This run uses the ASAP7 PDK with modified .lib files. The gates' delay, capacitance and power values were changed, so the results differ from those of the original ASAP7. The other PDK files (.lef, .gds, wire RC) are unchanged.

<file path="config.mk">
export PLATFORM = asap7
export DESIGN_NAME = centroid_div_sched
export DESIGN_NICKNAME = d
export VERILOG_FILES = /design/src/rtl/centroid_pkg.sv /design/src/rtl/centroid_serial_div.sv /design/src/rtl/centroid_div_sched.sv
export SDC_FILE = /design/constraint.sdc
export NUM_CORES = 1
export LEC_CHECK = 0
export BC_NLDM_LIB_FILES = /design/modified/asap7sc7p5t_AO_RVT_FF_nldm_211120.lib /design/modified/asap7sc7p5t_INVBUF_RVT_FF_nldm_220122.lib /design/modified/asap7sc7p5t_OA_RVT_FF_nldm_211120.lib /design/modified/asap7sc7p5t_SIMPLE_RVT_FF_nldm_211120.lib /design/modified/asap7sc7p5t_SEQ_RVT_FF_nldm_220123.lib
export BUFFER_PORTS_ARGS = -buffer_cell BUFx2_ASAP7_75t_R
export CAP_MARGIN = 5
export CORE_MARGIN = 1.5
export CORE_UTILIZATION = 25
export CORNER = BC
export CTS_BUF_LIST = BUFx4_ASAP7_75t_R BUFx8_ASAP7_75t_R
export CTS_CLUSTER_SIZE = 24
export DETAILED_ROUTE_END_ITERATION = 16
export PLACE_DENSITY = 0.44
export SLEW_MARGIN = 20
export SYNTH_ARGS = -nofsm -noshare
export SYNTH_HDL_FRONTEND = slang
export SYNTH_HIERARCHICAL = 1
export SYNTH_MINIMUM_KEEP_SIZE = 0
export SYNTH_SLANG_ARGS = --single-unit
</file>
<file path="constraint.sdc">
# times in ps, capacitances in fF
create_clock -name clk -period 650 [get_ports clk]
set_input_delay 0 -clock clk [delete_from_list [all_inputs] [get_ports clk]]
set_output_delay 0 -clock clk [all_outputs]
set_load 1 [all_outputs]
</file>
<file path="src/rtl/centroid_pkg.sv">
// Shared widths, saturation limits and FSM state encoding for the centroid divide scheduler.
package centroid_pkg;

    localparam int CX_W   = 11;
    localparam int CY_W   = 10;
    localparam int CX_MAX = 2047;
    localparam int CY_MAX = 1023;

    typedef enum logic [1:0] {
        IDLE  = 2'd0,
        DIV_X = 2'd1,
        DIV_Y = 2'd2,
        DONE  = 2'd3
    } state_t;

endpackage

</file>
<file path="src/rtl/centroid_serial_div.sv">
// Restoring serial divider: one quotient bit per cycle, W cycles from load to done.
// o_quotient/o_remainder carry the final result combinationally while o_done is high.
module centroid_serial_div #(
    parameter int W = 32
) (
    input  logic         clk,
    input  logic         rst_n,
    input  logic         i_load,
    input  logic [W-1:0] i_dividend,
    input  logic [W-1:0] i_divisor,
    output logic         o_done,
    output logic [W-1:0] o_quotient,
    output logic [W-1:0] o_remainder
);

    localparam int CNT_W = (W > 1) ? $clog2(W) : 1;

    logic [W-1:0]     r_rem;
    logic [W-1:0]     r_quo;
    logic [W-1:0]     r_div;
    logic [CNT_W-1:0] r_cnt;
    logic             r_busy;

    logic [W:0]       w_shift_rem;
    logic [W:0]       w_diff;
    logic             w_bit;
    logic [W-1:0]     w_rem_next;
    logic [W-1:0]     w_quo_next;
    logic             w_last;

    // Partial remainder stays below the divisor, so the shifted value fits in W+1 bits.
    always_comb begin
        w_shift_rem = {r_rem, r_quo[W-1]};
        w_diff      = w_shift_rem - {1'b0, r_div};
        w_bit       = ~w_diff[W];
        w_rem_next  = w_bit ? w_diff[W-1:0] : w_shift_rem[W-1:0];
        w_quo_next  = {r_quo[W-2:0], w_bit};
        w_last      = r_busy && (r_cnt == CNT_W'(W - 1));
    end

    assign o_done      = w_last;
    assign o_quotient  = w_quo_next;
    assign o_remainder = w_rem_next;

    always_ff @(posedge clk or negedge rst_n) begin
        if (!rst_n) begin
            r_rem  <= '0;
            r_quo  <= '0;
            r_div  <= '0;
            r_cnt  <= '0;
            r_busy <= 1'b0;
        end else if (i_load) begin
            r_rem  <= '0;
            r_quo  <= i_dividend;
            r_div  <= i_divisor;
            r_cnt  <= '0;
            r_busy <= 1'b1;
        end else if (r_busy) begin
            r_rem <= w_rem_next;
            r_quo <= w_quo_next;
            r_cnt <= r_cnt + CNT_W'(1);
            if (w_last) begin
                r_busy <= 1'b0;
            end
        end
    end

endmodule

</file>
<file path="src/rtl/centroid_div_sched.sv">
// Centroid scheduler: divides frame sums by pixel count for X then Y on one shared serial divider.
// Define CENTROID_ROUND_EN to round to nearest instead of truncating.
module centroid_div_sched
    import centroid_pkg::*;
#(
    parameter int SUM_W = 32
) (
    input  logic             clk,
    input  logic             rst_n,
    input  logic             start,
    input  logic [SUM_W-1:0] sum_x,
    input  logic [SUM_W-1:0] sum_y,
    input  logic [SUM_W-1:0] count,
    output logic [CX_W-1:0]  cx,
    output logic [CY_W-1:0]  cy,
    output logic             valid,
    output logic             busy,
    output logic             empty,
    output logic             overrun
);

    state_t           r_state;
    logic [SUM_W-1:0] r_sum_y;
    logic [SUM_W-1:0] r_count;
    logic [SUM_W-1:0] r_qx;

    logic             w_accept;
    logic             w_load_x;
    logic             w_load_y;
    logic             w_div_load;
    logic [SUM_W-1:0] w_dividend_x;
    logic [SUM_W-1:0] w_dividend_y;
    logic [SUM_W-1:0] w_div_dividend;
    logic [SUM_W-1:0] w_div_divisor;
    logic             w_div_done;
    logic [SUM_W-1:0] w_quotient;
    logic [SUM_W-1:0] w_div_rem_unused;

`ifdef CENTROID_ROUND_EN
    // Adding half the divisor before flooring gives round-half-up; clamp instead of wrapping.
    function automatic logic [SUM_W-1:0] f_round_sat(input logic [SUM_W-1:0] i_sum,
                                                     input logic [SUM_W-1:0] i_cnt);
        logic [SUM_W:0] v_total;
        v_total = {1'b0, i_sum} + {1'b0, (i_cnt >> 1)};
        return v_total[SUM_W] ? '1 : v_total[SUM_W-1:0];
    endfunction

    assign w_dividend_x = f_round_sat(sum_x, count);
    assign w_dividend_y = f_round_sat(sum_y, count);
`else
    assign w_dividend_x = sum_x;
    assign w_dividend_y = sum_y;
`endif

    // The DONE cycle accepts a new frame exactly like IDLE does.
    assign w_accept       = start && ((r_state == IDLE) || (r_state == DONE));
    assign w_load_x       = w_accept && (count != '0);
    assign w_load_y       = (r_state == DIV_X) && w_div_done;
    assign w_div_load     = w_load_x || w_load_y;
    assign w_div_dividend = w_load_x ? w_dividend_x : r_sum_y;
    assign w_div_divisor  = w_load_x ? count : r_count;

    centroid_serial_div #(
        .W (SUM_W)
    ) u_div (
        .clk         (clk),
        .rst_n       (rst_n),
        .i_load      (w_div_load),
        .i_dividend  (w_div_dividend),
        .i_divisor   (w_div_divisor),
        .o_done      (w_div_done),
        .o_quotient  (w_quotient),
        .o_remainder (w_div_rem_unused)
    );

    always_ff @(posedge clk or negedge rst_n) begin
        if (!rst_n) begin
            r_state <= IDLE;
            r_sum_y <= '0;
            r_count <= '0;
            r_qx    <= '0;
            cx      <= '0;
            cy      <= '0;
            valid   <= 1'b0;
            busy    <= 1'b0;
            empty   <= 1'b0;
            overrun <= 1'b0;
        end else begin
            valid   <= 1'b0;
            empty   <= 1'b0;
            overrun <= 1'b0;
            case (r_state)
                IDLE, DONE: begin
                    if (w_load_x) begin
                        r_sum_y <= w_dividend_y;
                        r_count <= count;
                        r_state <= DIV_X;
                        busy    <= 1'b1;
                    end else begin
                        empty   <= w_accept;
                        r_state <= IDLE;
                        busy    <= 1'b0;
                    end
                end
                DIV_X: begin
                    overrun <= start;
                    if (w_div_done) begin
                        r_qx    <= w_quotient;
                        r_state <= DIV_Y;
                    end
                end
                DIV_Y: begin
                    overrun <= start;
                    if (w_div_done) begin
                        cx      <= (r_qx > SUM_W'(CX_MAX)) ? CX_W'(CX_MAX) : r_qx[CX_W-1:0];
                        cy      <= (w_quotient > SUM_W'(CY_MAX)) ? CY_W'(CY_MAX)
                                                                 : w_quotient[CY_W-1:0];
                        valid   <= 1'b1;
                        r_state <= DONE;
                    end
                end
                default: begin
                    r_state <= IDLE;
                    busy    <= 1'b0;
                end
            endcase
        end
    end

endmodule
</file>
<file path="asap7_excerpts/config.mk">
# Some lines of asap7/config.mk
# The design's config.mk overrides what is set with ?=.
export DONT_USE_CELLS          = *x1p*_ASAP7* *xp*_ASAP7*
export DONT_USE_CELLS          += SDF* ICG*
export IO_PLACER_H             ?= M4
export IO_PLACER_V             ?= M5
export PLACE_DENSITY ?= 0.60
export MIN_ROUTING_LAYER       ?= M2
export MIN_CLK_ROUTING_LAYER   ?= M4
export MAX_ROUTING_LAYER       ?= M7
</file>
<file path="asap7_excerpts/tech.lef">
# Some lines of asap7/lef/asap7_tech_1x_201209.lef
LAYER M2
  TYPE ROUTING ;
  DIRECTION HORIZONTAL ;
  WIDTH 0.018 ;
  PITCH 0.045 0.036 ;
END M2
LAYER M3
  TYPE ROUTING ;
  DIRECTION VERTICAL ;
  PITCH 0.036 ;
  WIDTH 0.018 ;
END M3
LAYER M4
  TYPE ROUTING ;
  DIRECTION HORIZONTAL ;
  PITCH 0.048 ;
  WIDTH 0.024 ;
END M4
LAYER M5
  TYPE ROUTING ;
  DIRECTION VERTICAL ;
  PITCH 0.048 ;
  WIDTH 0.024 ;
END M5
LAYER M6
  TYPE ROUTING ;
  DIRECTION HORIZONTAL ;
  PITCH 0.064 ;
  WIDTH 0.032 ;
END M6
LAYER M7
  TYPE ROUTING ;
  DIRECTION VERTICAL ;
  PITCH 0.064 ;
  WIDTH 0.032 ;
  TYPE ROUTING ;
  DIRECTION VERTICAL ;
END M7
# Some lines of asap7/lef/asap7sc7p5t_28_R_1x_220121a.lef
SITE asap7sc7p5t
  CLASS CORE ;
  SIZE 0.054 BY 0.270 ;
END asap7sc7p5t
</file>
<file path="asap7_excerpts/setRC.tcl">
# Some lines of asap7/setRC.tcl
# kohm/um and fF/um, for estimates until the routed wires are extracted.
set_layer_rc -layer M2 -resistance 4.62311E-02 -capacitance 1.84542E-01
set_layer_rc -layer M3 -resistance 3.63251E-02 -capacitance 1.53955E-01
set_layer_rc -layer M4 -resistance 2.03083E-02 -capacitance 1.89434E-01
set_layer_rc -layer M5 -resistance 1.93005E-02 -capacitance 1.71593E-01
set_layer_rc -layer M6 -resistance 1.18619E-02 -capacitance 1.76146E-01
set_layer_rc -layer M7 -resistance 1.25311E-02 -capacitance 1.47030E-01
set_wire_rc -signal -resistance 3.23151E-02 -capacitance 1.73323E-01
set_wire_rc -clock -resistance 5.13971E-02 -capacitance 1.44549E-01
</file>
<file path="asap7_excerpts/modified/cells.lib">
/* modified .lib: these are not the original PDK's values */
/* Excerpt of the modified library that the flow read. Cells: for some kinds of gate, the type with
   the most total area after synthesis of the first run. It also covers part of the worst setup path
   after layout of the first run. Delay tables are given for some arcs of that path, cut to the rows
   and columns near its slews and loads. Where several tables fit an arc's edges, the slowest sets
   its delay; tables that set no delay on this path are left out. Further tables are examples, with
   their first few index points only. Units and nominal conditions, the same in each file, are given
   once. Everything else is left out. */
/* /design/modified/asap7sc7p5t_AO_RVT_FF_nldm_211120.lib (modified) */
library (asap7sc7p5t_AO_RVT_FF_nldm_211120) {
  delay_model : table_lookup;
  capacitive_load_unit (1,ff);
  leakage_power_unit : "1pW";
  time_unit : "1ps";
  voltage_unit : "1V";
  input_threshold_pct_fall : 50;
  input_threshold_pct_rise : 50;
  nom_voltage : 0.77;
  output_threshold_pct_fall : 50;
  output_threshold_pct_rise : 50;
  slew_lower_threshold_pct_fall : 10;
  slew_lower_threshold_pct_rise : 10;
  slew_upper_threshold_pct_fall : 90;
  slew_upper_threshold_pct_rise : 90;
  lu_table_template (delay_template_7x7_x1) {
    variable_1 : input_net_transition;
    variable_2 : total_output_net_capacitance;
  }
  power_lut_template (power_template_7x7_x1) {
    variable_1 : input_transition_time;
    variable_2 : total_output_net_capacitance;
  }
  cell (AO21x1_ASAP7_75t_R) {
    area : 0.08748;
    leakage_power () {
      value : 79.5546;
    }
    pin (Y) {
      direction : output;
      function : "(A1 * A2) + (B)";
      internal_power () {
        related_pin : "B";
        when : "(!A1 * !A2)";
        rise_power (power_template_7x7_x1) {
          index_1 ("5, 10");
          index_2 ("0.72, 1.44");
          values ( \
            "0.120826, 0.12651", \
            "0.115025, 0.119702" \
          );
        }
      }
    }
    pin (A1) {
      direction : input;
      capacitance : 0.651008;
    }
    pin (A2) {
      direction : input;
      capacitance : 0.665882;
    }
    pin (B) {
      direction : input;
      capacitance : 0.666186;
    }
  }
  cell (AO21x2_ASAP7_75t_R) {
    area : 0.10206;
    pin (Y) {
      direction : output;
      function : "(A1 * A2) + (B)";
      timing () {
        related_pin : "A2";
        timing_sense : positive_unate;
        timing_type : combinational;
        cell_rise (delay_template_7x7_x1) {
          index_1 ("40, 80");
          index_2 ("46.08, 92.16");
          values ( \
            "60.2927, 104.044", \
            "64.0012, 107.765" \
          );
        }
      }
    }
    pin (A1) {
      direction : input;
      capacitance : 0.650617;
    }
    pin (A2) {
      direction : input;
      capacitance : 0.667336;
    }
    pin (B) {
      direction : input;
      capacitance : 0.667602;
    }
  }
}
/* /design/modified/asap7sc7p5t_INVBUF_RVT_FF_nldm_220122.lib (modified) */
library (asap7sc7p5t_INVBUF_RVT_FF_nldm_211120) {
  lu_table_template (delay_template_7x7_x1) {
    variable_1 : input_net_transition;
    variable_2 : total_output_net_capacitance;
  }
  cell (BUFx16f_ASAP7_75t_R) {
    area : 0.32076;
    pin (Y) {
      direction : output;
      function : "A";
      timing () {
        related_pin : "A";
        timing_sense : positive_unate;
        timing_type : combinational;
        cell_fall (delay_template_7x7_x1) {
          index_1 ("40, 80, 160");
          index_2 ("23.04, 46.08");
          values ( \
            "32.9492, 38.2694", \
            "41.5751, 47.0687", \
            "53.56, 59.3834" \
          );
        }
      }
    }
    pin (A) {
      direction : input;
      capacitance : 2.5975;
    }
  }
  cell (BUFx2_ASAP7_75t_R) {
    area : 0.0729;
    leakage_power () {
      value : 153.952;
    }
    pin (Y) {
      direction : output;
      function : "A";
    }
    pin (A) {
      direction : input;
      capacitance : 0.577042;
    }
  }
  cell (INVx1_ASAP7_75t_R) {
    area : 0.04374;
    leakage_power () {
      value : 54.4691;
    }
    pin (Y) {
      direction : output;
      function : "!A";
    }
    pin (A) {
      direction : input;
      capacitance : 0.779436;
    }
  }
  cell (INVx2_ASAP7_75t_R) {
    area : 0.05832;
    pin (Y) {
      direction : output;
      function : "!A";
      timing () {
        related_pin : "A";
        timing_sense : negative_unate;
        timing_type : combinational;
        cell_fall (delay_template_7x7_x1) {
          index_1 ("80, 160");
          index_2 ("11.52, 23.04");
          values ( \
            "38.1846, 57.0608", \
            "49.1665, 74.5643" \
          );
        }
      }
    }
    pin (A) {
      direction : input;
      capacitance : 1.50531;
    }
  }
}
/* /design/modified/asap7sc7p5t_OA_RVT_FF_nldm_211120.lib (modified) */
library (asap7sc7p5t_OA_RVT_FF_nldm_211120) {
  lu_table_template (delay_template_7x7_x1) {
    variable_1 : input_net_transition;
    variable_2 : total_output_net_capacitance;
  }
  cell (OA211x2_ASAP7_75t_R) {
    area : 0.11664;
    leakage_power () {
      value : 138.436;
    }
    pin (Y) {
      direction : output;
      function : "(A1 * B * C) + (A2 * B * C)";
      timing () {
        related_pin : "B";
        timing_sense : positive_unate;
        timing_type : combinational;
        when : "(A1 * A2 * C)";
        cell_fall (delay_template_7x7_x1) {
          index_1 ("20, 40, 80");
          index_2 ("1.44, 2.88, 5.76");
          values ( \
            "20.8947, 22.8817, 26.0456", \
            "25.6972, 27.6619, 30.822", \
            "33.5913, 35.7077, 39.0224" \
          );
        }
      }
    }
    pin (A1) {
      direction : input;
      capacitance : 0.492461;
    }
    pin (A2) {
      direction : input;
      capacitance : 0.519081;
    }
    pin (B) {
      direction : input;
      capacitance : 0.397685;
    }
    pin (C) {
      direction : input;
      capacitance : 0.407008;
    }
  }
}
/* /design/modified/asap7sc7p5t_SIMPLE_RVT_FF_nldm_211120.lib (modified) */
library (asap7sc7p5t_SIMPLE_RVT_FF_nldm_250407) {
  lu_table_template (delay_template_7x7) {
    variable_1 : input_net_transition;
    variable_2 : total_output_net_capacitance;
  }
  power_lut_template (power_template_7x7) {
    variable_1 : input_transition_time;
    variable_2 : total_output_net_capacitance;
  }
  cell (AND2x2_ASAP7_75t_R) {
    area : 0.08748;
    cell_leakage_power : 134.343;
    leakage_power () {
      value : 134.343;
    }
    pin (Y) {
      direction : output;
      function : "(A * B)";
      timing () {
        related_pin : "B";
        timing_sense : positive_unate;
        timing_type : combinational;
        cell_rise (delay_template_7x7) {
          index_1 ("10, 20");
          index_2 ("23.04, 46.08, 92.16");
          values ( \
            "30.8859, 51.2905, 92.0232", \
            "32.6768, 53.0913, 93.8241" \
          );
        }
      }
    }
    pin (A) {
      direction : input;
      capacitance : 0.486353;
    }
    pin (B) {
      direction : input;
      capacitance : 0.496229;
    }
  }
  cell (MAJx2_ASAP7_75t_R) {
    area : 0.13122;
    cell_leakage_power : 210.489;
    leakage_power () {
      value : 210.489;
    }
    pin (Y) {
      direction : output;
      function : "(A * B) + (A * C) + (B * C)";
      timing () {
        related_pin : "A";
        timing_sense : positive_unate;
        timing_type : combinational;
        cell_rise (delay_template_7x7) {
          index_1 ("5, 10, 20");
          index_2 ("1.44, 2.88");
          values ( \
            "12.7268, 14.6958", \
            "13.8329, 15.7989", \
            "16.021, 17.9811" \
          );
        }
      }
    }
    pin (A) {
      direction : input;
      capacitance : 0.633685;
    }
    pin (B) {
      direction : input;
      capacitance : 1.20067;
    }
    pin (C) {
      direction : input;
      capacitance : 1.03398;
    }
  }
  cell (NAND2x1_ASAP7_75t_R) {
    area : 0.08748;
    cell_leakage_power : 121.948;
    leakage_power () {
      value : 121.948;
    }
    pin (Y) {
      direction : output;
      function : "(!A) + (!B)";
      timing () {
        related_pin : "A";
        timing_sense : negative_unate;
        timing_type : combinational;
        cell_rise (delay_template_7x7) {
          index_1 ("5, 10");
          index_2 ("0.72, 1.44");
          values ( \
            "8.76308, 11.0256", \
            "10.6152, 12.8913" \
          );
        }
      }
    }
    pin (A) {
      direction : input;
      capacitance : 0.917133;
    }
    pin (B) {
      direction : input;
      capacitance : 0.918467;
    }
  }
  cell (NOR2x1_ASAP7_75t_R) {
    area : 0.08748;
    cell_leakage_power : 74.3141;
    leakage_power () {
      value : 74.3141;
    }
    pin (Y) {
      direction : output;
      function : "(!A * !B)";
      timing () {
        related_pin : "A";
        timing_sense : negative_unate;
        timing_type : combinational;
        cell_rise (delay_template_7x7) {
          index_1 ("5, 10");
          index_2 ("0.72, 1.44");
          values ( \
            "5.49154, 7.02048", \
            "6.47794, 8.05568" \
          );
        }
      }
    }
    pin (A) {
      direction : input;
      capacitance : 1.02407;
    }
    pin (B) {
      direction : input;
      capacitance : 1.03794;
    }
  }
  cell (OR3x1_ASAP7_75t_R) {
    area : 0.08748;
    cell_leakage_power : 132.508;
    leakage_power () {
      value : 132.508;
    }
    pin (Y) {
      direction : output;
      function : "(A) + (B) + (C)";
      timing () {
        related_pin : "A";
        timing_sense : positive_unate;
        timing_type : combinational;
        cell_rise (delay_template_7x7) {
          index_1 ("5, 10");
          index_2 ("0.72, 1.44");
          values ( \
            "7.589, 9.17024", \
            "8.65807, 10.2413" \
          );
        }
      }
    }
    pin (A) {
      direction : input;
      capacitance : 0.679843;
    }
    pin (B) {
      direction : input;
      capacitance : 0.637714;
    }
    pin (C) {
      direction : input;
      capacitance : 0.672119;
    }
  }
  cell (TIEHIx1_ASAP7_75t_R) {
    area : 0.04374;
    cell_leakage_power : 0.856198;
    leakage_power () {
      value : 0.856198;
    }
    pin (H) {
      direction : output;
      function : "1";
    }
  }
  cell (XNOR2x2_ASAP7_75t_R) {
    area : 0.16038;
    cell_leakage_power : 172.889;
    leakage_power () {
      value : 172.889;
    }
    pin (Y) {
      direction : output;
      function : "(A * B) + (!A * !B)";
      timing () {
        related_pin : "A";
        timing_sense : non_unate;
        timing_type : combinational;
        cell_rise (delay_template_7x7) {
          index_1 ("20, 40, 80");
          index_2 ("2.88, 5.76, 11.52");
          values ( \
            "16.2333, 18.7612, 23.5585", \
            "18.0375, 20.5643, 25.3648", \
            "20.6365, 23.1666, 27.9668" \
          );
        }
      }
      internal_power () {
        related_pin : "B";
        rise_power (power_template_7x7) {
          index_1 ("5, 10, 20");
          index_2 ("1.44, 2.88");
          values ( \
            "1.78095, 1.80906", \
            "1.76394, 1.79036", \
            "1.75362, 1.78058" \
          );
        }
      }
    }
    pin (A) {
      direction : input;
      capacitance : 1.02813;
    }
    pin (B) {
      direction : input;
      capacitance : 0.963623;
    }
  }
}
/* /design/modified/asap7sc7p5t_SEQ_RVT_FF_nldm_220123.lib (modified) */
library (asap7sc7p5t_SEQ_RVT_FF_nldm_220123) {
  lu_table_template (delay_template_7x7) {
    variable_1 : input_net_transition;
    variable_2 : total_output_net_capacitance;
  }
  power_lut_template (passive_power_template_7x1) {
    variable_1 : input_transition_time;
  }
  cell (DFFASRHQNx1_ASAP7_75t_R) {
    area : 0.37908;
    leakage_power () {
      value : 305.074;
    }
    pin (QN) {
      direction : output;
      function : "IQN";
      timing () {
        related_pin : "CLK";
        timing_sense : non_unate;
        timing_type : rising_edge;
        cell_fall (delay_template_7x7) {
          index_1 ("10, 20, 40");
          index_2 ("2.88, 5.76, 11.52");
          values ( \
            "34.2891, 41.1267, 52.1567", \
            "36.2804, 43.1183, 54.1464", \
            "39.2181, 46.0615, 57.0964" \
          );
        }
      }
    }
    pin (CLK) {
      direction : input;
      capacitance : 0.382396;
      internal_power () {
        when : "(!D * !RESETN * !SETN * !QN)";
        rise_power (passive_power_template_7x1) {
          index_1 ("5, 10, 20");
          values ( \
            "0.418125, 0.412075, 0.406215" \
          );
        }
      }
    }
    pin (D) {
      direction : input;
      capacitance : 0.473806;
    }
    pin (RESETN) {
      direction : input;
      capacitance : 0.610211;
    }
    pin (SETN) {
      direction : input;
      capacitance : 0.88499;
    }
    ff (IQN,IQNN) {
      clear : "!SETN";
      clocked_on : "CLK";
      next_state : "!D";
      preset : "!RESETN";
    }
  }
}
</file>
Results with the modified .lib:
======== Yosys cells after proc, flatten, opt, wreduce, memory -nomap -nowiden ========
Index checks and enable logic that the tools add are counted.
cells by class
  $add $sub $neg .......................... 2
  multipliers ............................. 0
  div/mod/pow operators ................... 0
  magnitude comparators ................... 2
  equal/unequal tests ..................... 6
  shifts and indexed selects .............. 0
  multiplexer cells ....................... 24
  bitwise logic cells ..................... 1
  reduce and logical (&&, ||, !) cells .... 15
operator list
  kind                  number
  $mux 32               7
  $sub 33x32->33        1
  $gt 32x10->1 const B  1
  $gt 32x11->1 const B  1
  $reduce_bool 32->1    1
  $mux 11               1
  $mux 1                10
  $mux 10               1
  $mux 5                2
  $reduce_and 2->1      4
  $pmux 2 s3            1
  $add 5x1->5 const B   1
  $eq 5x5->1 const B    1
  $eq 2x2->1 const B    2
  $logic_and 1x1->1     4
  $mux 2                2
  $ne 2x2->1 const B    2
  $reduce_or 2->1       2
  $eq 2x1->1 const B    1
  $logic_not 2->1       1
  $logic_or 1x1->1      2
  $reduce_bool 2->1     1
  $not 1->1             1
word-level totals
  register bits ........................... 225
  bits in latches ......................... 0
  bits in writable memories ............... 0
  ROM bits ................................ 0
  bits of input ports ..................... 99
  output and inout bits ................... 25
  logic and storage cells ................. 65
  memories kept ........................... 0

======== Logic depth before layout (Yosys ltp) ========
Gate-level depths: netlist of the first run.
  depth after elaboration ................. 6
  depth in mapped cells ................... 14
  mapped depth without buffers ............ 12

======== Hierarchy ========
The synthesis of the first run kept the hierarchy.
by module, submodules not included
  module               instances  cells an instance  area an instance (sq um)  sequential area each (sq um)
  centroid_serial_div  1          977                124.863                   38.666
  centroid_div_sched   1          537                83.500                    46.627

======== Worst setup path before layout of the first run ========
No wires, ideal clock.
  path type ............................... reg2reg
  from .................................... register u_div.r_busy
  to ...................................... register u_div.r_rem[1]
  library setup time ...................... 10.3 ps
  data arrival time ....................... 287.6 ps
  data required time ...................... 639.7 ps
  setup slack ............................. 352.1 ps
  cell stages (with the launch flop) ...... 14
  path buffers ............................ 7
  period minus slack after synthesis ...... 297.9 ps
  cell sequence ........................... DFFASRHQNx1 BUFx2 BUFx2 BUFx2 NOR2x1 AND3x1 BUFx2 BUFx2 AO21x1 INVx1 BUFx2 BUFx2 OA21x2 OA31x2
between the ends
  word-level cells in the longest chain between the ends .. 4
  elaborated cells between the ends (all ways) .. 5
  those cells by class .................... mux: 1; reduce/logical: 4
RTL lines
  what                                          RTL line                   RTL
  start: declaration                            centroid_serial_div.sv:22  logic r_busy;
  start signal: assignment                      centroid_serial_div.sv:51  r_busy <= 1'b0;
  start signal: assignment                      centroid_serial_div.sv:57  r_busy <= 1'b1;
  start signal: assignment                      centroid_serial_div.sv:63  r_busy <= 1'b0;
  $logic_and 1x1->1 (*)                         centroid_serial_div.sv:38  w_last = r_busy && (r_cnt == CNT_W'(W - 1));
  named net w_div_done                          centroid_div_sched.sv:35   logic w_div_done;
  $logic_and 1x1->1 (*)                         centroid_div_sched.sv:58   assign w_load_y = (r_state == DIV_X) && w_div_done;
  $logic_or 1x1->1 (*)                          centroid_div_sched.sv:59   assign w_div_load = w_load_x || w_load_y;
  named net w_div_load                          centroid_div_sched.sv:30   logic w_div_load;
  $mux 32 or $reduce_bool 2->1 (tied branches)  --
  end signal: assignment                        centroid_serial_div.sv:59  r_rem <= w_rem_next;
  end: declaration                              centroid_serial_div.sv:18  logic [W-1:0] r_rem;
The timed path passes the listed nets; every way through them passes the cells marked *.
A chain may end at the register's enable or synchronous reset.

======== Final worst setup path of the first run ========
  from .................................... register r_state[1]
  to ...................................... register u_div.r_quo[11]
between the ends
  word-level cells in the longest chain between the ends .. 6
  elaborated cells between the ends (all ways) .. 11
  those cells by class .................... eq/ne: 2; mux: 2; reduce/logical: 7
RTL lines
  what                                           RTL line                   RTL
  start: declaration                             centroid_div_sched.sv:22   state_t r_state;
  start signal: assignment                       centroid_div_sched.sv:78   r_state <= IDLE;
  start signal: assignment                       centroid_div_sched.sv:97   r_state <= DIV_X;
  start signal: assignment                       centroid_div_sched.sv:101  r_state <= IDLE;
  $eq 2x2->1 or $logic_not 2->1 (tied branches)  centroid_div_sched.sv:56   assign w_accept = start && ((r_state == IDLE) || (r_state == DONE));
  $logic_or 1x1->1                               centroid_div_sched.sv:56
  $logic_and 1x1->1                              centroid_div_sched.sv:56
  $logic_and 1x1->1                              centroid_div_sched.sv:57   assign w_load_x = w_accept && (count != '0);
  $logic_or 1x1->1 (*)                           centroid_div_sched.sv:59
  named net w_div_load                           centroid_div_sched.sv:30
  $mux 32 or $reduce_bool 2->1 (tied branches)   --
  end signal: assignment                         centroid_serial_div.sv:54  r_quo <= i_dividend;
  end signal: assignment                         centroid_serial_div.sv:60  r_quo <= w_quo_next;
  end: declaration                               centroid_serial_div.sv:19  logic [W-1:0] r_quo;
Marks and branches as above.

======== The excerpt's cells in the synthesized netlist of the first run ========
cells by type
  cell type         number  total area (sq um)
  DFFASRHQNx1       225     85.293
  AO21x1            249     21.783
  XNOR2x2           77      12.349
  AND2x2            111     9.710
  BUFx2             98      7.144
  INVx1             153     6.692
  OR3x1             66      5.774
  OA211x2           47      5.482
  NAND2x1           56      4.899
  NOR2x1            56      4.899
  MAJx2             12      1.575
  TIEHIx1           2       0.087
  other types (32)  362     42.676
  total             1514    208.363

======== Cell delays on the worst setup path of the routed design of the first run ========
Loads are pin plus wire capacitance. Wire resistance can move a delay away from a plain table lookup.
start of the path
  path type ............................... reg2reg
  clock arrival at the launching flip-flop .. 76.4 ps
arcs
  cell type    arc        transitions   input wire delay (ps)  slew at the input (ps)  fanout  load capacitance (fF)  arc delay (ps)
  DFFASRHQNx1  CLK to QN  rise to fall  0.0                    12.9                    5       4.11                   37.6
  XNOR2x2      A to Y     fall to rise  0.3                    24.4                    3       3.75                   16.7
  AND2x2       B to Y     rise to rise  1.5                    11.5                    36      29.51                  27.3
  AO21x2       A2 to Y    rise to rise  12.3                   77.4                    54      50.43                  52.1
  INVx2        A to Y     rise to fall  2.4                    125.9                   12      12.81                  45.4
  BUFx16f      A to Y     fall to fall  4.0                    67.2                    42      31.24                  36.8
  BUFx3        A to Y     fall to fall  9.5                    38.5                    27      17.11                  36.7
  OA211x2      B to Y     fall to fall  9.0                    49.6                    1       0.88                   26.8
  AO21x1       B to Y     fall to fall  0.1                    8.5                     1       0.79                   11.5
  BUFx2        A to Y     fall to fall  0.1                    7.2                     1       0.60                   15.0
at the end point
  data arrival time ....................... 421.7 ps
  data required time ...................... 723.1 ps
  setup slack ............................. 301.4 ps

Results with the modified .lib:
==> results of run 1 <==
==> metrics by stage <==
stage / area, µm² / std cells
detailed placement: 217.2 / 1946
floorplan: 210.9 / 1679
global route: 261.1 / 2484
CTS: 253.5 / 2397
global placement: 217.2 / 1946
finish: 261.1 / 2484
==> worst max-delay path, delay by kind of cell (launching register included) <==
| family | cells | cell delay [ps] |
|---|---|---|
| and+or+nand+nor | 1 | 27 |
| DFF | 1 | 38 |
| xor gates and xnor gates | 1 | 17 |
| AOI/OAI and AO/OA | 3 | 90 |
| buffers and inverters | 4 | 134 |
==> layer usage <==
| layer | GRT usage | up-vias |
|---|---|---|
| M7 | 0 | - |
| M6 | 0 | 0 |
| M5 | 0.01376 | 0 |
| M4 | 0.01164 | 150 |
| M3 | 0.1212 | 742 |
| M2 | 0.1558 | 9224 |
| M1 | - | 6287 |
==> flip-flops by register name (all words and copies together) (netlist names) <==
signal,count
busy,1
cx,11
cy,10
empty,1
overrun,1
r_count,32
r_qx,32
r_state,2
r_sum_y,32
u_div/r_busy,1
u_div/r_cnt,5
u_div/r_div,32
u_div/r_quo,32
u_div/r_rem,32
valid,1
==> where the power goes <==
group	switching, mW	internal (mW)	total, mW
logic	1.05	1.41	2.46
registers	0.198	1.01	1.20
clock network	0.177	0.277	0.454
total	1.43	2.69	4.12
==> worst max-delay path by stage <==
stage	startpoint	end	slack, ps	depth (start not counted)
after floorplan	u_div/r_busy	u_div/r_rem[18]	352	13
after global placement	count[15]	u_div/r_quo[10]	252	9
after detailed placement	count[15]	u_div/r_quo[17]	248	9
after CTS	r_state[1]	u_div/r_quo[17]	240	8
after global routing	r_state[1]	u_div/r_quo[7]	286	9
final	r_state[1]	u_div/r_quo[11]	301	9
==> cell type report <==
| cell class | count | area (µm²) | share of cell area |
|---|---|---|---|
| Clock buffer | 40 | 6.415 | 0.02457 |
| Clock inverter | 10 | 0.5978 | 0.002290 |
| Inverter | 154 | 6.809 | 0.02608 |
| Multi-Input combinational cell | 951 | 97.95 | 0.3752 |
| Sequential cell | 225 | 85.29 | 0.3267 |
| Tap cell | 261 | 7.611 | 0.02915 |
| Tie cell | 225 | 9.842 | 0.03770 |
| Timing Repair Buffer | 618 | 46.54 | 0.1783 |
==> repair_timing <==
item,4_1_cts,5_1_grt
endpoints found under the hold margin,220,58
hold buffers,401,82
resized for setup,0,0
==> cell usage in the layout, fill, tap and decap left out, types with 6 or more instances in the layout <==
cell type / n
NAND2x1: 56
AOI21x1: 61
BUFx8: 32
XNOR2x2: 47
BUFx4: 9
BUFx2: 605
AND3x1: 78
OAI21x1: 11
OA21x2: 27
OR3x1: 66
AND5x1: 26
AOI22x1: 11
AO22x1: 7
NAND3x1: 6
AND2x2: 87
OA22x2: 10
INVx1: 156
OR2x2: 7
NOR2x1: 56
AND4x1: 23
AO221x1: 17
OR4x1: 11
AO21x1: 248
DFFASRHQNx1: 225
OR5x1: 6
OA211x2: 47
XOR2x2: 8
MAJx2: 12
TIEHIx1: 225
==> reports/metrics.yaml, run 1 <==
clock_network:
  cts_max_level: 1
  path_clk_slew_ps: 13
  cts_buffer_depth: 3
  cts_tree: "done"
  cts.sinks: 225
  post-cts-setup-buffers: 0
  ctsRootBufferMaster: "BUFx8"
  cts_buffers: 27
  clock_latency_ps: 78
floorplanning:
  rows: 104
  io-pin-count: 124
  initial_core_util: 0.2527
  die_w_um: 31.36
  die_h_um: 31.36
  die_area_um2: 983.7
  core_area_um2: 796.1
timing:
  drv_slew: 0
  period_share: 0.5363
  fin_hold_ws_ps: 4.123
  setup_ws_ps: 301.4
  skew_ps: 5.999
  rsz0062_at_grt: "no"
  tns_ps: 0
  finalSetupViolations: 0
  max_clock_freq_mhz: 2869
  max_slew.worst_pin.slew_ps: 239.1
  hold_violations: 0
  relSlewSlack: 0.2528
  period_minus_slack_ps: 348.6
layout:
  drive_gt1_frac: 0.4152
  n_antenna_cell: 0
  syn_to_final_growth_pct: 29.79
  final_core_util: 0.3279
  nets: 2302
  fillers: 3814
placed_design:
  dp_slack_ps: 248.2
  hpwl_mm: 3.511
  numPortBuffers: 123
  gp_congestion: 0.5555
worst_setup_path:
  cp_cell_sequence: "XNOR2x2, AND2x2, AO21x2, INVx2, BUFx16f, BUFx3, OA211x2, AO21x1, BUFx2"
  crit_type: "reg -> reg"
  r2r_end: "u_div/r_quo[11]"
  cp_max_fo: 54
  r2r_cells: 9
  r2r_start: "r_state[1]"
  worstPathArrival_ps: 422
  crit_path_end_kind: "register"
  slowest_delay_ps: 52
  slowest_stage: "AO21x2"
  worst_setup_path_start_kind: "register"
  r2r_setup_slack_ps: 301
  crit_required_ps: 723
power_and_ir_drop:
  cellLeakagePower_nw: 201.8
  irDropWorstVdd_mv: 4.174
  powerDensity_nw_per_um2: 15770
  power_mw: 4.118
detailed_routing:
  m2_length_mm: 2.292
  wl_m4_um: 352
  avgRoutedWirePerCell_um: 2.159
  drt_iter0_markers: 339
  first_pass_iters: 4
  drc_errors: 0
  via_count: 16403
  viasPerCell: 6.603
  drt.antenna.violating_nets: 0
  m3_length_mm: 2.525
  highest_layer: "M5"
  drt_wl_total_mm: 5.364
global_routing:
  track_usage: 0.06213
  grt_pass1_wl_mm: 8.042
  grt_overflow: 0
  grt_max_degree: 136
  first_global_vias: 14814
synth:
  synthCells: 1456
  netlist_area_um2: 201.1
  synth_area_per_cell_um2: 0.1381
  ys.warnings.count: 33
worst_hold_path:
  min_path_cells: 7
  hp-class: "in -> reg"
  hp-start: "sum_x[9]"
  min_to: "u_div/r_quo[9]"
run:
  cap_viol_max_count: 0
status:
  outcome: "finished clean"
(Power assumes the default switching activity.)
==> run 2, diff against run 1 <==
- clock period: 650 -> 340 ps (I/O delays scaled with it)
Results with the modified .lib:
==> reports/metrics.yaml, run 2 (synthesized netlist as in run 1, its figures left out) <==
clock_network:
  clock_latency_ps: 78  # about the same
  path_clk_slew_ps: 13  # about the same
  cts_max_level: 1  # unchanged
  post-cts-setup-buffers: 0  # unchanged
  cts_tree: "done"  # unchanged
  ctsRootBufferMaster: "BUFx8"  # unchanged
  cts_buffer_depth: 3  # unchanged
  cts_buffers: 27  # unchanged
  cts.sinks: 225  # unchanged
  cts_resized: 0  # unchanged
placed_design:
  numPortBuffers: 123  # unchanged
  dp_slack_ps: 76.75  # was 248.2 ps
  hpwl_mm: 3.583  # was 3.511 mm
  gp_congestion: 0.5608  # was 0.5555
detailed_routing:
  drt_wl_total_mm: 5.437  # was 5.364 mm
  via_count: 16556  # was 16403
  drc_errors: 0  # unchanged
  m3_length_mm: 2.609  # was 2.525 mm
  m2_length_mm: 2.325  # was 2.292 mm
  viasPerCell: 6.654  # was 6.603
  avgRoutedWirePerCell_um: 2.185  # was 2.159 µm
  drt_iter0_markers: 273  # was 339
  first_pass_iters: 4  # unchanged
  wl_m4_um: 324  # was 352 µm
  drt.antenna.violating_nets: 0  # unchanged
layout:
  most-common-layout-cells: "BUFx2 (605), AO21x1 (248), DFFASRHQNx1 (225), TIEHIx1 (225), INVx1 (160)"  # was BUFx2 (605), AO21x1 (248), DFFASRHQNx1 (225), TIEHIx1 (225), INVx1 (156)
  final_core_util: 0.3267  # was 0.3279
  drive_gt1_frac: 0.4145  # was 0.4152
  n_antenna_cell: 0  # unchanged
  nets: 2306  # was 2302
  fillers: 3832  # was 3814
  layout_commonest_cell: "BUFx2"  # unchanged
  syn_to_final_growth_pct: 29.29  # was 29.79%
floorplanning:
  die_area_um2: 983.7  # unchanged
  die_h_um: 31.36  # unchanged
  io-pin-count: 124  # unchanged
  core_area_um2: 796.1  # unchanged
  initial_core_util: 0.2527  # unchanged
  rows: 104  # unchanged
  die_w_um: 31.36  # unchanged
timing:
  setup_ws_ps: 60.96  # was 301.4 ps
  hold_violations: 0  # unchanged
  relSlewSlack: 0.2380  # was 0.2528
  fin_hold_ws_ps: 3.326  # was 4.123 ps
  max_slew.worst_pin.slew_ps: 243.9  # was 239.1 ps
  finalSetupViolations: 0  # unchanged
  period_minus_slack_ps: 279.0  # was 348.6 ps
  tns_ps: 0  # unchanged
  drv_slew: 0  # unchanged
  period_share: 0.8207  # was 0.5363
  skew_ps: 5.736  # was 5.999 ps
  max_clock_freq_mhz: 3584  # was 2869 MHz
  rsz0062_at_grt: "no"  # unchanged
global_routing:
  first_global_vias: 15273  # was 14814
  track_usage: 0.06351  # was 0.06213
  grt_max_degree: 132  # was 136
  grt_overflow: 0  # unchanged
  grt_pass1_wl_mm: 8.258  # was 8.042 mm
power_and_ir_drop:
  power_mw: 7.797  # was 4.118 mW
  irDropWorstVdd_mv: 8.433  # was 4.174 mV
  powerDensity_nw_per_um2: 29980  # was 15770 nW/µm²
  cellLeakagePower_nw: 199.9  # was 201.8 nW
worst_setup_path:
  worstPathArrival_ps: 344  # was 422 ps
  cp_max_fo: 65  # was 54
  crit_path_end_kind: "register"  # unchanged
  worst_setup_path_start_kind: "register"  # unchanged
  crit_type: "reg -> reg"  # unchanged
  crit_required_ps: 405  # was 723 ps
status:
  outcome: "finished clean"  # unchanged
worst_hold_path:
  hp-class: "in -> reg"  # unchanged
run:
  cap_viol_max_count: 0  # unchanged
-- run 2: critical path: stages, from the launching register on --
cell and delay, ps:
DFFASRHQNx1 31, INVx1 16, AND2x2 13, FAx1 14, MAJx2 18, OA211x2 17, OA21x2 12, OR3x2 21
AOI211x1 9, XNOR2x2 19, INVx5 39, OA211x2 23, AO21x1 8, BUFx2 14
-- run 2: worst paths after layout --
kind / from / cells after the start / slack (ps) / endpoint
min in group asynchronous: rst_n / 6 / 11 / r_sum_y[1]
setup / recovery: u_div/r_div[0] / 13 / 61 / u_div/r_quo[0]
setup reg to reg: u_div/r_div[0] / 13 / 61 / u_div/r_quo[0]
hold reg to reg: r_qx[5] / 1 / 26 / cx[5]
hold / removal: sum_x[7] / 7 / 3 / u_div/r_quo[7]
max in group asynchronous: rst_n / 6 / 247 / u_div/r_quo[9]
-- run 2: final cells by class --
cell class | count | area (µm²) | share of cell area
clock buffers | 38 | 5.847 | 0.02248
clock inverters | 12 | 0.6269 | 0.002411
inverters | 154 | 6.809 | 0.02618
multi-input cells | 951 | 97.95 | 0.3767
flip-flops and latches | 225 | 85.29 | 0.3280
well taps | 261 | 7.611 | 0.02927
tie cells | 225 | 9.842 | 0.03784
repair buffers | 622 | 46.07 | 0.1772
-- run 2: layer usage --
metal  vias up  track usage  share of wire
M1        6295            -              -
M2        9410       0.1551           0.43
M3         697       0.1268           0.48
M4         152      0.01202          0.060
M5           2      0.01425          0.033
M6           0    0.0006866              0
M7           -            0              0
-- run 2: through the flow --
step,cell area [µm²],std cells
2_1_floorplan,210.9,1679
3_3_place_gp,218.4,1955
3_5_place_dp,218.4,1955
4_1_cts,254.2,2408
5_1_grt,260.0,2488
6_report,260.0,2488
-- run 2: repair_timing --
action / in CTS / in global routing
hold buffers: 403 / 80
endpoints found under the hold margin: 187 / 53
setup endpoints to repair: 0 / 0
-- run 2: power breakdown --
part	total [mW]	internal, mW	switching [mW]
Clock	0.817	0.480	0.337
Combinational	4.67	2.69	1.99
Sequential	2.31	1.92	0.383
Total	7.80	5.09	2.71
==> run 3, diff against run 2 <==
- PLACE_DENSITY: 0.44 -> 0.45
- clock period: 340 -> 230 ps (I/O delays scaled with it)
Results with the modified .lib:
==> reports/metrics.yaml, run 3 (synthesized netlist as in run 1, its figures left out) <==
clock_network:
  clock_latency_ps: 77  # was 78 ps
  cts.sinks: 225  # unchanged
  cts_max_level: 1  # unchanged
  cts_buffers: 27  # unchanged
  cts_buffer_depth: 3  # unchanged
  path_clk_slew_ps: 14  # was 13 ps
  cts_tree: "done"  # unchanged
  ctsRootBufferMaster: "BUFx8"  # unchanged
worst_setup_path:
  crit_type: "reg -> reg"  # unchanged
  crit_required_ps: 295  # was 405 ps
  cp_max_fo: 8  # was 65
  r2r_setup_slack_ps: -11  # was 61 ps
  worst_setup_path_start_kind: "register"  # unchanged
  critPathLaunch: "u_div/r_div[0]"  # unchanged
  r2r_end: "u_div/r_rem[12]"  # was u_div/r_quo[0]
  worstPathArrival_ps: 307  # was 344 ps
  r2r_start: "u_div/r_div[0]"  # unchanged
  crit_path_end: "u_div/r_rem[12]"  # was u_div/r_quo[0]
  crit_path_end_kind: "register"  # unchanged
  r2r_cells: 13  # unchanged
power_and_ir_drop:
  irDropWorstVdd_mv: 11.73  # was 8.433 mV
  cellLeakagePower_nw: 214.6  # was 199.9 nW
  powerDensity_nw_per_um2: 45700  # was 29980 nW/µm²
timing:
  setup_ws_ps: -11.24  # was 60.96 ps
  finalSetupViolations: 33  # was 0
  hold_violations: 0  # unchanged
  drv_slew: 0  # unchanged
  period_minus_slack_ps: 241.2  # was 279.0 ps
  skew_ps: 5.375  # was 5.736 ps
  relSlewSlack: 0.5494  # was 0.2380
  max_slew.worst_pin.slew_ps: 144.2  # was 243.9 ps
  max_clock_freq_mhz: 4145  # was 3584 MHz
  rsz0062_at_grt: "yes"  # was no
  period_share: 1.049  # was 0.8207
  tns_ps: -241.8  # was 0 ps
layout:
  final_core_util: 0.3386  # was 0.3267
  drive_gt1_frac: 0.4369  # was 0.4145
  syn_to_final_growth_pct: 34.01  # was 29.29%
  n_antenna_cell: 0  # unchanged
  layout_commonest_cell: "BUFx2"  # unchanged
  nets: 2377  # was 2306
  most-common-layout-cells: "BUFx2 (604), AO21x1 (248), DFFASRHQNx1 (225), TIEHIx1 (225), INVx1 (158)"  # was BUFx2 (605), AO21x1 (248), DFFASRHQNx1 (225), TIEHIx1 (225), INVx1 (160)
  finalNonFillerCells: 2559  # was 2488
placed_design:
  gp_congestion: 0.5509  # was 0.5608
  dp_cells: 2016  # was 1955
  hpwl_mm: 3.816  # was 3.583 mm
  numPortBuffers: 123  # unchanged
detailed_routing:
  via_count: 17026  # was 16556
  drt_iter0_markers: 321  # was 273
  drt.antenna.violating_nets: 0  # unchanged
  drt_wl_total_mm: 5.712  # was 5.437 mm
  viasPerCell: 6.653  # was 6.654
  wl_m4_um: 382  # was 324 µm
  drc_errors: 0  # unchanged
  m3_length_mm: 2.750  # was 2.609 mm
  avgRoutedWirePerCell_um: 2.232  # was 2.185 µm
  m2_length_mm: 2.386  # was 2.325 mm
  first_pass_iters: 4  # unchanged
global_routing:
  grt_pass1_wl_mm: 8.439  # was 8.258 mm
  first_global_vias: 15266  # was 15273
  grt_overflow: 0  # unchanged
  track_usage: 0.06561  # was 0.06351
  grt_max_degree: 62  # was 132
floorplanning:
  die_h_um: 31.36  # unchanged
  die_area_um2: 983.7  # unchanged
  io-pin-count: 124  # unchanged
  initial_core_util: 0.2527  # unchanged
  rows: 104  # unchanged
  die_w_um: 31.36  # unchanged
  core_area_um2: 796.1  # unchanged
status:
  violations: "setup timing"
  outcome: "finished, violations left"  # was finished clean
run:
  cap_viol_max_count: 0  # unchanged
worst_hold_path:
  hp-class: "in -> reg"  # unchanged
run 3: area by class of cell:
| cell class | count | area [µm²] |
|---|---|---|
| clock inverter | 13 | 0.6998 |
| sequential | 225 | 85.29 |
| multi-input combinational | 951 | 99.52 |
| inverter | 154 | 6.853 |
| timing repair inverter | 1 | 0.08748 |
| tie | 225 | 9.842 |
| clock buffer | 37 | 6.109 |
| timing repair buffer | 692 | 53.52 |
| fill | 3769 | 526.5 |
| tap | 261 | 7.611 |
run 3: worst max-delay path, cell delays in order, from the launching register on:
cell         delay [ps]
DFFASRHQNx1          33
INVx2                 9
AND2x4               10
FAx1                 11
MAJx2                17
OA211x2              16
OA21x2               12
OR3x2                19
AOI211x1              9
XNOR2x2              22
INVx6                16
BUFx12f              20
AND5x1               20
OR3x1                 9
run 3: how the worst min path moves through the flow:
| stage | from | endpoint | slack [ps] | depth (start not counted) |
|---|---|---|---|---|
| 2_1_floorplan | rst_n | busy | -12 | 0 |
| 3_3_place_gp | sum_y[19] | r_sum_y[19] | 15 | 2 |
| 3_5_place_dp | sum_y[19] | r_sum_y[19] | 15 | 2 |
| 4_1_cts | sum_y[3] | r_sum_y[3] | -27 | 5 |
| 5_1_grt | sum_x[30] | u_div/r_quo[30] | 0.3 | 7 |
| 6_report | sum_x[7] | u_div/r_quo[7] | 4 | 7 |
run 3: per-layer routing:
layer	vias to the layer above	part of all wire	track usage
M1	6435	-	-
M2	9688	0.42	0.1611
M3	740	0.48	0.1280
M4	163	0.067	0.01364
M5	0	0.034	0.01625
M6	0	0	0.001061
M7	-	0	0
run 3: power breakdown:
group          internal, mW  total (mW)  switching, mW  leakage (nW)
combinational          4.47        7.68           3.21           165
clock                 0.751        1.25          0.503          9.89
sequential             2.84        3.38          0.542          40.2
total                  8.06        12.3           4.26           215
run 3: through the flow:
stage | hold WS [ps] | power [mW] | worst slack [ps] | area, µm²
floorplan | -12.00 | 9.387 | -8.131 | 211.9
CTS | -26.64 | 12.11 | -10.24 | 263.3
global route | 0.2924 | 12.75 | -17.96 | 269.5
global placement | 15.25 | 9.992 | -8.159 | 224.2
finish | 3.818 | 12.32 | -11.24 | 269.5
detailed placement | 15.42 | 10.02 | -9.982 | 224.2
run 3: repair_timing:
action,4_1_cts,5_1_grt
setup buffers,4,2
gates resized for setup,16,11
setup endpoints to repair,30,35
gates cloned,3,2
hold buffers,416,66
hold endpoints to repair,170,42
pin swaps,14,15
